`config.mk`:
```
export PLATFORM = ihp-sg13g2
export DESIGN_NAME = seg_scan_mux_flat
export DESIGN_NICKNAME = d
export VERILOG_FILES = /design/src/rtl/seg_scan_mux_if.sv /design/src/rtl/seg_scan_mux.sv /design/src/flat_wrapper.sv
export SDC_FILE = /design/constraint.sdc
export NUM_CORES = 1
export LEC_CHECK = 0
export BUFFER_PORTS_ARGS = -buffer_cell sg13g2_buf_2
export CORE_ASPECT_RATIO = 1.1
export CORE_MARGIN = 22
export CORE_UTILIZATION = 45
export CTS_CLUSTER_DIAMETER = 60
export DETAILED_ROUTE_END_ITERATION = 8
export PLACE_DENSITY = 0.69
export REMOVE_ABC_BUFFERS = 1
export SLEW_MARGIN = 15
export SYNTH_ARGS = -nofsm -noshare
export SYNTH_HDL_FRONTEND = slang
export SYNTH_SLANG_ARGS = --single-unit
```
`constraint.sdc`:
```
create_clock -name clk -period 3.4 [get_ports clk]
set_input_delay 0.68 -clock clk [delete_from_list [all_inputs] [get_ports clk]]
set_output_delay 0.68 -clock clk [all_outputs]
set_load 0.005 [all_outputs]
```
`src/rtl/seg_scan_mux_if.sv`:
```
// Bus bundle for seg_scan_mux: display value/write strobe in, scanned digit out.
// The master side drives value/dp_in/value_wr; the slave side is the scanner itself.
interface seg_scan_mux_if;
    logic [15:0] value;
    logic [3:0]  dp_in;
    logic        value_wr;
    logic [3:0]  nibble;
    logic        dp_out;
    logic [3:0]  digit_en;
    logic        blank;
    logic        frame_done;

    modport master (
        output value, dp_in, value_wr,
        input  nibble, dp_out, digit_en, blank, frame_done
    );

    modport slave (
        input  value, dp_in, value_wr,
        output nibble, dp_out, digit_en, blank, frame_done
    );
endinterface

```
`src/rtl/seg_scan_mux.sv`:
```
// Four-digit time-multiplexed scanner with per-slot dead time and frame-aligned value swap.
// Optional macro LEADING_ZERO_BLANK_EN suppresses leading zero digits 1..3.
module seg_scan_mux #(
    parameter int REFRESH_DIV  = 50000,
    parameter int BLANK_CYCLES = 500
) (
    input  logic          clk,
    input  logic          rst_n,
    seg_scan_mux_if.slave bus
);

    localparam int                CNT_W    = $clog2(REFRESH_DIV);
    localparam logic [CNT_W-1:0]  CNT_LAST = CNT_W'(REFRESH_DIV - 1);
    localparam logic [CNT_W-1:0]  CNT_LIT  = CNT_W'(BLANK_CYCLES);

    logic [CNT_W-1:0] r_cnt;
    logic [1:0]       r_idx;
    logic [19:0]      r_pend_val;
    logic             r_pend;
    logic [19:0]      r_shadow;
    logic             r_frame_done;

    logic             w_slot_end;
    logic             w_frame_wrap;
    logic [19:0]      w_wr_word;
    logic [3:0]       w_nibble;
    logic             w_dp;
    logic [3:0]       w_onehot;
    logic             w_suppress;
    logic             w_lit;
    logic [3:0]       w_digit_en;

    assign w_slot_end   = (r_cnt == CNT_LAST);
    assign w_frame_wrap = w_slot_end && (r_idx == 2'd3);
    assign w_wr_word    = {bus.dp_in, bus.value};

    always_ff @(posedge clk or negedge rst_n) begin
        if (!rst_n) begin
            r_cnt <= '0;
            r_idx <= 2'd0;
        end else if (w_slot_end) begin
            r_cnt <= '0;
            r_idx <= r_idx + 2'd1;
        end else begin
            r_cnt <= r_cnt + CNT_W'(1);
        end
    end

    // A write landing on the wrap cycle goes straight to the shadow and drops any older pending word.
    always_ff @(posedge clk or negedge rst_n) begin
        if (!rst_n) begin
            r_pend_val <= '0;
            r_pend     <= 1'b0;
            r_shadow   <= '0;
        end else if (w_frame_wrap && bus.value_wr) begin
            r_shadow   <= w_wr_word;
            r_pend_val <= w_wr_word;
            r_pend     <= 1'b0;
        end else if (w_frame_wrap && r_pend) begin
            r_shadow   <= r_pend_val;
            r_pend     <= 1'b0;
        end else if (bus.value_wr) begin
            r_pend_val <= w_wr_word;
            r_pend     <= 1'b1;
        end
    end

    always_ff @(posedge clk or negedge rst_n) begin
        if (!rst_n) begin
            r_frame_done <= 1'b0;
        end else begin
            r_frame_done <= w_frame_wrap;
        end
    end

    always_comb begin
        w_nibble = r_shadow[3:0];
        w_dp     = r_shadow[16];
        case (r_idx)
            2'd1: begin
                w_nibble = r_shadow[7:4];
                w_dp     = r_shadow[17];
            end
            2'd2: begin
                w_nibble = r_shadow[11:8];
                w_dp     = r_shadow[18];
            end
            2'd3: begin
                w_nibble = r_shadow[15:12];
                w_dp     = r_shadow[19];
            end
            default: begin
                w_nibble = r_shadow[3:0];
                w_dp     = r_shadow[16];
            end
        endcase
    end

`ifdef LEADING_ZERO_BLANK_EN
    // Digit i is a leading zero when it and every more significant nibble are zero.
    always_comb begin
        w_suppress = 1'b0;
        case (r_idx)
            2'd1:    w_suppress = (r_shadow[15:4]  == 12'h000);
            2'd2:    w_suppress = (r_shadow[15:8]  == 8'h00);
            2'd3:    w_suppress = (r_shadow[15:12] == 4'h0);
            default: w_suppress = 1'b0;
        endcase
    end
`else
    assign w_suppress = 1'b0;
`endif

    assign w_onehot   = 4'b0001 << r_idx;
    assign w_lit      = (r_cnt >= CNT_LIT) && !w_suppress;
    assign w_digit_en = w_lit ? w_onehot : 4'b0000;

    assign bus.nibble     = w_nibble;
    assign bus.dp_out     = w_dp & ~w_suppress;
    assign bus.digit_en   = w_digit_en;
    assign bus.blank      = ~|w_digit_en;
    assign bus.frame_done = r_frame_done;

endmodule

```
`src/flat_wrapper.sv`:
```
// flat-port wrapper written by rule: the top's interface ports become plain ports
module seg_scan_mux_flat 
#(
    parameter int REFRESH_DIV  = 50000,
    parameter int BLANK_CYCLES = 500
)
  (clk, rst_n, bus_value, bus_dp_in, bus_value_wr, bus_nibble, bus_dp_out, bus_digit_en, bus_blank, bus_frame_done);
  seg_scan_mux_if bus_i ();
  input  logic clk;
  input  logic rst_n;
  input wire logic [$bits(bus_i.value)-1:0] bus_value;
  input wire logic [$bits(bus_i.dp_in)-1:0] bus_dp_in;
  input wire logic [$bits(bus_i.value_wr)-1:0] bus_value_wr;
  output wire logic [$bits(bus_i.nibble)-1:0] bus_nibble;
  output wire logic [$bits(bus_i.dp_out)-1:0] bus_dp_out;
  output wire logic [$bits(bus_i.digit_en)-1:0] bus_digit_en;
  output wire logic [$bits(bus_i.blank)-1:0] bus_blank;
  output wire logic [$bits(bus_i.frame_done)-1:0] bus_frame_done;
  assign bus_i.value = bus_value;
  assign bus_i.dp_in = bus_dp_in;
  assign bus_i.value_wr = bus_value_wr;
  assign bus_nibble = bus_i.nibble;
  assign bus_dp_out = bus_i.dp_out;
  assign bus_digit_en = bus_i.digit_en;
  assign bus_blank = bus_i.blank;
  assign bus_frame_done = bus_i.frame_done;
  seg_scan_mux #(.REFRESH_DIV(REFRESH_DIV), .BLANK_CYCLES(BLANK_CYCLES)) u_core (.clk(clk), .rst_n(rst_n), .bus(bus_i));
endmodule
```
==> Yosys cells after proc, flatten, opt, wreduce, memory -nomap -nowiden <==
Cells that the tools add are included.
{ "op_classes": {"n_addsub": 2, "n_lt_le_gt_ge": 1, "n_eq_ne": 5, "n_shift": 1, "n_mux": 12, "n_reduce_logical": 9} }
{ "ops": {"columns": ["operator", "count"], "rows": [
  ["20-bit two-way mux", 5],
  ["16-bit by 1-bit adder with 16-bit output (second input constant)", 1],
  ["16-bit equality test (second input constant)", 1],
  ["16-bit by 9-bit greater-or-equal comparator with 1-bit output (second input constant)", 1],
  ["16-bit two-way mux", 1],
  ["4-bit case mux with 3 select lines", 1],
  ["2-bit equality test (second input constant)", 2],
  ["4-bit two-way mux", 1],
  ["2-bit nonzero test", 2],
  ["4-bit OR reduction", 1],
  ["1-bit by 2-bit << shifter with 4-bit output (first input constant)", 1],
  ["1-bit logical AND", 3],
  ["1-bit two-way mux", 3],
  ["1-bit case mux with 3 select lines", 1],
  ["3-bit nonzero test", 1],
  ["2-bit by 1-bit adder with 2-bit output (second input constant)", 1],
  ["2-bit by 1-bit equality test with 1-bit output (second input constant)", 1],
  ["2-bit by 1-bit != test with 1-bit output (second input constant)", 1],
  ["2-bit AND reduction", 1],
  ["1-bit logical NOT", 1]
]} }
{ "totals": {"reg_bits": 60, "inputBits": 23} }

==> Depth between registers and ports, before layout <==
Gate-level depths: netlist of run 1.
{ "logic_depth": {"ltp_word": 5, "mapped_depth": 6} }

==> Least setup slack after synthesis of run 1 <==
Ideal clock, no wire load.
{ "synth_timing": {"path_type": "reg-to-output", "start": "reg u_core.r_cnt[10]", "end": "out bus_digit_en[0]", "t_arrival_ps": 786, "required_ps": 2720, "setup_slack_ps": 1934, "stages_incl_launch_ff": 5, "cell_sequence": "dfrbpq_1 or4_1 nor4_1 nor2b_1 nor3_1"} }
{ "synth_between": {"elab_chain_cells": 2} }
{ "synth_lines": {"columns": ["element", "line_no", "source"], "rows": [
  ["start: declaration", "seg_scan_mux.sv:16", "logic [CNT_W-1:0] r_cnt;"],
  ["start signal: assignment", "seg_scan_mux.sv:45", "r_cnt <= r_cnt + CNT_W'(1);"],
  ["16-bit by 9-bit greater-or-equal comparator with 1-bit output", "seg_scan_mux.sv:115", "assign w_lit = (r_cnt >= CNT_LIT) && !w_suppress;"],
  ["4-bit two-way mux", "seg_scan_mux.sv:116", "assign w_digit_en = w_lit ? w_onehot : 4'b0000;"],
  ["end: declaration", "flat_wrapper.sv:16", "output wire logic [$bits(bus_i.digit_en)-1:0] bus_digit_en;"]
]} }
Every way passes these cells.

==> Final worst setup path of run 1 <==
Same ends and word-level chain as after synthesis.

==> results summary, run 1 <==
The floorplan die area came out at roughly 21,000 um^2. The fraction of the yosys area taken by sequential cells is 62.6%. Setup repair after global routing left no endpoint under its margin. The post-detailed-routing wire length is between 6000 and 7000 um. The detailed router finished its first iteration with 44 violations. The total half-perimeter wirelength after legalization and detailed placement came out at 4970 um. The region available for standard cell placement spans about 10,000 um^2.

The wire length the detailed router placed on Metal2 is ~3500 um. The length of routed Metal3 wiring came out at slightly below 3000 um. In the post-synthesis netlist, the biggest area contributors are sg13g2_dfrbpq_1, sg13g2_mux2_1, sg13g2_mux4_1, sg13g2_xnor2_1, sg13g2_nor2_1. The remaining routing DRC violations is 0. The count of endpoints failing hold in the final timing report came out at 0.

sg13g2_dfrbpq_1 is the most common cell in the netlist. The number of hold buffers added after CTS was 0. The post-layout utilization of the core came out at 52.7%. The total vias in the final route is 1,495. The detail route stage leaves a number of antenna-violating nets equal to 0. The number of H-tree levels is 4. The distinct cell type count of the synthesized netlist came out at 25.

Among all flip-flop cells after synthesis, the most frequent one is sg13g2_dfrbpq_1. Measured along the y axis, the die boundary spans about 150 um. The element type at the critical path end is a primary output. The post-route total power came out at roughly 1.6 mW. The synthesized area is ~4700 um^2. The final critical path takes up 59.7% of the cycle. The startpoint identified for the worst register-to-register timing path is u_core.r_cnt[2].

The placed instance count is around 220. The signal on the critical path passes through or4_1 -> nor4_1 -> nor2b_1 -> nor3_1 -> buf_2. The routed wire length per instance came out at about 27 um. The max-fanout violation count is 1. The post-synthesis instance total is between 150 and 200. The required time at the endpoint of the critical path is 2.72 ns. The hold-critical path depth is 1. After detailed placement, the total cell area comes to 4990 um^2. Clock latency on the worst-skew pair, taken at its later pin, is 0.32 ns. The number of sinks driven by the clock tree came out at 60.

After the flow finishes, the layout carries non-filler instances totaling around 250. The path with the worst hold slack has its endpoint at u_core.r_cnt[13]. The post-synthesis register bit count is 60. The Metal4 routed wirelength is 13 um.

The wire length of the first global-routing pass came out at 10,800 um. The die is roughly 140 um wide. During I/O placement, the number of pins put on the boundary was 34. The initial core utilization came out at a little under half. For this run the aggregate overflow at the end of global routing stands at 0. The logic depth of the worst register-to-register path came out at 5.

The max-slew headroom at the worst pin is 82.9%. The type of the worst min-delay path is reg2reg. The total of fill cells in the finished design is about 550.

The delay contributed by the slowest stage of the critical path is approximately 0.25 ns. TritonCTS built the clock tree. The number of max-cap violations is 0. The largest buffer count on any clock path came out at 2.

Dividing total power by cell area gives a power density of 290 nW/um^2. The maximum resistive drop on vdd is 1.88 mV. STA classifies the critical path startpoint as a flop. The clock skew came out at between 0.003 and 0.004 ns. The antenna diode count came out at 0. The area added between synthesis and finish is 15.2%. The number of tap cells inserted is 0. In this design, the largest share of critical-path delay is due to simple AND/OR/NAND/NOR gates. Along the worst path, the maximum fanout reaches 5.

The post-route netlist has between 20% and 30% of its cells at a drive strength greater than 1. After routing, the total negative slack on setup checks comes to 0 ns. The run finished, with violations left. The via count normalized by instance count came out at about 6.

The global placement routability congestion is 0.498. The total of buffers placed on input and output ports came out at 33. The number of cells upsized or downsized after cts is 0. Row generation in the floorplan step produced 28 rows. At the pin with the least slew margin, the transition time is around 0.43 ns. In the global route stage, overall resource usage came out at roughly 4.6%.

The kind of critical path is reg2out. The number of search-and-repair iterations in the first detailed-routing pass came out at 3. The pin count of the biggest net entering global routing is 17. The beginning of the worst hold path is u_core.r_cnt[13]. The time the worst path needs with I/O delays and setup is between 2 and 2.5 ns. The checks that failed: max-fanout violations. sg13g2_dfrbpq_1 takes more of the synthesized area than any other cell. After the last flow step, the layout net total stands at 266. The average size of a mapped cell came out at between 20 and 30 um^2. The CTS clock-pin slew for the worst setup and hold paths came out at 0.03 ns. The initial antenna violation count is 0. Post-CTS timing repair inserted 0 buffers for setup. The worst register-to-register path ends at u_core.r_shadow[5]. The count of synthesis-stage warnings from yosys is 1. Clock tree synthesis selected as its root buffer the cell sg13g2_buf_4.

Counting instances in the post-synthesis netlist gives the leading cell types as sg13g2_dfrbpq_1, sg13g2_mux2_1, sg13g2_xnor2_1, sg13g2_nor2_1, sg13g2_nor3_1. In this run the biggest area consumer among cell types represents 62.6% of the synthesized area. Data on the critical path arrives at its endpoint at between 1 and 1.5 ns. The via count of the first global-routing pass is 1,749.

The number of buffers and inverters on the critical path is 1. The number of cells on the critical path came out at 5. The count of pins over their slew limit came out at 0.

The final design instance area without fill is around 5400 um^2. The final count of negative-setup-slack endpoints is 0. Setup slack on the worst reg-to-reg path comes out at about 1.7 ns. TritonCTS created 17 clock buffers. The leakage power summed over all cells came out at roughly 340 nW. The slowest stage of the critical path belongs to the cell sg13g2_or4_1. The maximum clock frequency came out at ~0.5 GHz.
-- sequential cells by signal, indices dropped and copies added (netlist names) --
name and cells:
u_core.r_pend_val 20, u_core.r_pend 1, u_core.r_cnt 16, u_core.r_shadow 20
u_core.r_idx 2, u_core.bus.frame_done 1
-- placed cells by master, fill, tap and decap left out --
cell type and instances:
sg13g2_a21oi_1 1, sg13g2_and2_1 2, sg13g2_and3_1 1, sg13g2_buf_1 14, sg13g2_buf_2 33, sg13g2_buf_4 1
sg13g2_buf_8 16, sg13g2_dfrbpq_1 60, sg13g2_inv_1 9, sg13g2_mux2_1 41, sg13g2_mux4_1 5, sg13g2_nand2_1 7
sg13g2_nand2b_1 2, sg13g2_nand3_1 5, sg13g2_nand4_1 3, sg13g2_nor2_1 10, sg13g2_nor2b_1 3, sg13g2_nor3_1 8
sg13g2_nor4_1 3, sg13g2_nor4_2 1, sg13g2_or2_1 2, sg13g2_or3_1 1, sg13g2_or4_1 1, sg13g2_xnor2_1 13
sg13g2_xor2_1 3
-- worst max path at each step --
stage                startpoint            endpoint  slack, ns
2_1_floorplan      bus_value_wr  u_core.r_shadow[0]       1.51
3_3_place_gp       bus_value_wr  u_core.r_shadow[5]       1.59
3_5_place_dp       bus_value_wr  u_core.r_shadow[4]       1.52
4_1_cts        u_core.r_cnt[10]     bus_digit_en[1]       1.35
5_1_grt        u_core.r_cnt[10]     bus_digit_en[1]       1.26
6_report       u_core.r_cnt[10]     bus_digit_en[0]       1.37
-- logic make-up (layout without fill, tap and decap cells) --
| group | after synthesis | in the layout | share of synthesized area, % |
|---|---|---|---|
| multiplexers | 46 | 46 | 19.9 |
| buffers and inverters | 12 | 73 | 2.71 |
| XOR/XNOR | 16 | 16 | 4.95 |
| flip-flops | 60 | 60 | 62.6 |
| AND/OR/NAND/NOR | 49 | 49 | 9.59 |
| AO/OA/AOI/OAI | 1 | 1 | 0.193 |
-- cell type report --
class	count	area (um^2)	area share, %
Multi-Input combinational cell	112	1630	30.1
Sequential cell	60	2940	54.4
Clock inverter	4	21.8	0.403
Timing Repair Buffer	47	401	7.42
Inverter	5	27.2	0.503
Clock buffer	17	392	7.25
-- per-stage QoR --
step,hold slack (ns),setup slack [ns]
finish,0.291,1.37
global route,0.304,1.26
CTS,0.293,1.35
detailed placement,0.284,1.52
global placement,0.281,1.59
floorplan,0.264,1.51
-- per-layer routing --
metal	global-route usage, %	vias up	share of wire [%]
Metal4	0	0	0.20
Metal3	7.62	6	46
Metal1	-	821	-
Metal5	0	-	0
Metal2	11.3	668	54
-- power by group --
part	switching (mW)	internal, mW	total, mW
registers	0.00325	0.969	0.972
logic	0.0211	0.0220	0.0431
clock network	0.194	0.357	0.551
total	0.218	1.35	1.57
(Power assumes the default switching activity.)
==> run 2: changes to the inputs <==
==> constraint.sdc (replaced) <==
create_clock -name clk -period 1.9 [get_ports clk]
set_input_delay 0.38 -clock clk [delete_from_list [all_inputs] [get_ports clk]]
set_output_delay 0.38 -clock clk [all_outputs]
set_load 0.005 [all_outputs]
==> results summary, run 2 (synthesis gave the netlist of run 1 again) <==
The number of tap cells inserted is 0 (unchanged). The area added between synthesis and finish is 16.1%. The ratio of final minimum period to clock period came out at roughly nine tenths. The global-route total usage across every layer was 4.69% (+0.082 points). Walking the worst path, the cells encountered are or4_1 -> nor4_1 -> nor2b_2 -> nor3_1 -> buf_2. The clock skew came out at 0.00531 ns (+0.00231 ns). The final count of negative-setup-slack endpoints came to 0 (unchanged).

The aggregate global routing overflow is 0 (unchanged). The die extent in y is 151 um (unchanged). The post-layout utilization of the core came out at 53.1% (+0.39 points). The initial antenna violation count came out at 0 (unchanged).

The total vias in the final route is 1,503 (+0.54%). The clock network fraction of design power came out at 34.9% (-0.3 points). The sequential fraction of design power came to 62.3% (+0.2 points). STA classifies the critical path startpoint as a flop. The required time at the endpoint of the critical path came to 1.52 ns (-1.20 ns). The fraction of layout instances using a drive strength above 1 came out at 20.8% (about the same). The standard cell core area is 10,300 um^2 (unchanged). The net switching power of the design came out at 381 uW (+75%). The number of DRC violations after detailed-routing iteration 0 came out at 60 (+36%).

The number of sinks driven by the clock tree came out at 60 (unchanged). The remaining antenna violation count after routing came out at 0 (unchanged). The master of the slowest instance on the critical path is sg13g2_or4_1.

The number of H-tree levels came out at 4 (unchanged). The delay contributed by the slowest stage of the critical path is 0.25 ns (about the same). The count of endpoints failing hold in the final timing report came out at 0 (unchanged).

The via count normalized by instance count is 6.01 (-1.5%). Setup repair after global routing left no endpoint under its margin. The arrival time reported for the critical path endpoint is 1.35 ns (about the same). The maximum fanout along the worst path came out at 5 (unchanged). The initial core utilization is 45.7% (unchanged). The wire length of the first global-routing pass came to 10,600 um (-1.5%). The capture instance of the worst register-to-register path is u_core.r_shadow[11]. The transition time at the pin with the least slew margin is 0.388 ns (-0.0416 ns). Static timing analysis puts the maximum clock frequency at 0.578 GHz. The run finished, with violations left. The count of buffering cells on the critical path with inverters included came out at 1 (unchanged). The number of search-and-repair iterations in the first detailed-routing pass was 6 (+3).

The fraction of power spent switching nets is 13.6% (-0.30 points). In this run the worst hold path is classified as in2async. The number of buffers created by CTS came out at 17 (unchanged).

The placement row count is 28 (unchanged). The total number of nets in the final design was 271 (+1.9%). The number of max-cap violations came out at 0 (unchanged).

The flop-to-flop setup slack was 0.52 ns (-1.17 ns). The cell family contributing the most delay on the critical path is simple AND/OR/NAND/NOR gates. The total of fill cells in the finished design came out at 544 (-0.55%).

The via count of the first global-routing pass is 1,696 (-3.0%). The largest buffer count on any clock path is 2 (unchanged). The startpoint of the worst-slack reg-to-reg timing path is u_core.r_cnt[2]. The number of buffers inserted to repair setup after CTS came out at 0 (unchanged). The total of buffers placed on input and output ports is 33 (unchanged). The floorplan die width is 141 um (unchanged). The global placement routability congestion came out at 0.500 (+0.46%).

The leakage power summed over all cells came to 335 nW (-0.74%). The kind of critical path is reg2out. The most frequent standard cell in the layout excluding fill and tap cells is sg13g2_dfrbpq_1.

Leaving out fill and tap cells, the most frequent cells in the layout are sg13g2_dfrbpq_1, sg13g2_mux2_1, sg13g2_buf_2. STA classifies the critical path endpoint as a primary output. The power per cell area is 513 nW/um^2 (+77%). The pin count of the biggest net entering global routing came out at 17 (unchanged).

The largest registers in the layout are u_core.r_pend_val: 20 flops, u_core.r_shadow: 20 flops, u_core.r_cnt: 16 flops. The final sum of negative setup slack came out at 0 ns (unchanged). The logic depth of the worst register-to-register path is 5 (unchanged). The CTS clock-pin slew for the worst setup and hold paths is 0.03 ns (about the same). The number of cells upsized or downsized after cts came out at 0 (unchanged). The maximum resistive drop on vdd is 4.45 mV (+140%). The root buffer selected by CTS is sg13g2_buf_4.

The time the worst path needs with I/O delays and setup came out at roughly 1.7 ns. The antenna diode count is 0 (unchanged). The total half-perimeter wirelength after legalization and detailed placement is 5190 um (+4.5%).

The max-slew headroom at the worst pin is 84.5% (+1.7 points). TritonCTS built the clock tree. The floorplan die area came out at 21,400 um^2 (unchanged). The post-detailed-routing wire length came out at 6660 um (+2.3%).

The clock latency of the later-clocked register in the worst-skew pair came out at 0.33 ns (about the same). The remaining routing DRC violations is 0 (unchanged). The combinational power share came out at 2.8% (about the same). The final reports fail on max-fanout violations. The max-fanout violation count was 1 (unchanged). The internal portion of total power is 2.41 mW (+79%). The number of buffers added to fix hold violations after cts came out at 0 (unchanged).

The number of top-level design ports came out at 34 (unchanged). The count of pins over their slew limit was 0 (unchanged). The routed wire length per instance was 26.6 um (+0.26%).
[run 2: changes by cell type in the layout (fill, tap and decap cells not counted)]
cell and delta:
sg13g2_nor2b_2 +1, sg13g2_buf_1 +5, sg13g2_nor2b_1 -1
[run 2: worst max-delay path by stage]
| stage | startpoint | end | cells past startpoint |
|---|---|---|---|
| detailed placement | u_core.r_cnt[10] | bus_digit_en[1] | 5 |
| CTS | u_core.r_cnt[10] | bus_digit_en[1] | 5 |
| floorplan | u_core.r_cnt[2] | u_core.r_shadow[0] | 4 |
| finish | u_core.r_cnt[10] | bus_digit_en[1] | 5 |
| global route | u_core.r_cnt[10] | bus_digit_en[1] | 5 |
| global placement | u_core.r_cnt[10] | bus_digit_en[1] | 5 |
[run 2: area by class of cell]
cell class,count,area (um^2),share of cell area (%)
flip-flops and latches,60,2940,54.0
multi-input cells,112,1630,29.9
repair buffers,52,437,8.03
clock buffers,17,392,7.20
inverters,5,27.2,0.500
clock inverters,4,21.8,0.400
[run 2: metrics by stage]
stage	instances	hold slack, ns	area [um^2]	setup slack [ns]	total power [mW]
floorplan	177	0.264	4590	0.107	1.79
global placement	229	0.284	5030	0.435	1.83
detailed placement	229	0.285	5030	0.442	1.83
CTS	250	0.240	5440	0.0827	2.81
global route	250	0.224	5450	0.0822	2.87
finish	250	0.246	5450	0.168	2.79
[run 2: per-layer routing]
layer / part of all wire, % / GRT usage (%) / vias to the layer above / routed length, um
Metal1: - / - / 836 / -
Metal2: 55 / 11.8 / 659 / 3630
Metal3: 45 / 7.52 / 8 / 3000
Metal4: 0.47 / 0 / 0 / 31
Metal5: 0 / 0 / - / 0
[run 2: power by group through the flow]
stage,combinational [mW],sequential [mW],clock [mW]
after floorplan,0.0318,1.75,0
after global placement,0.0783,1.75,0
after detailed placement,0.0786,1.75,0
after CTS,0.0795,1.74,0.993
after global routing,0.0858,1.74,1.04
final,0.0776,1.74,0.976
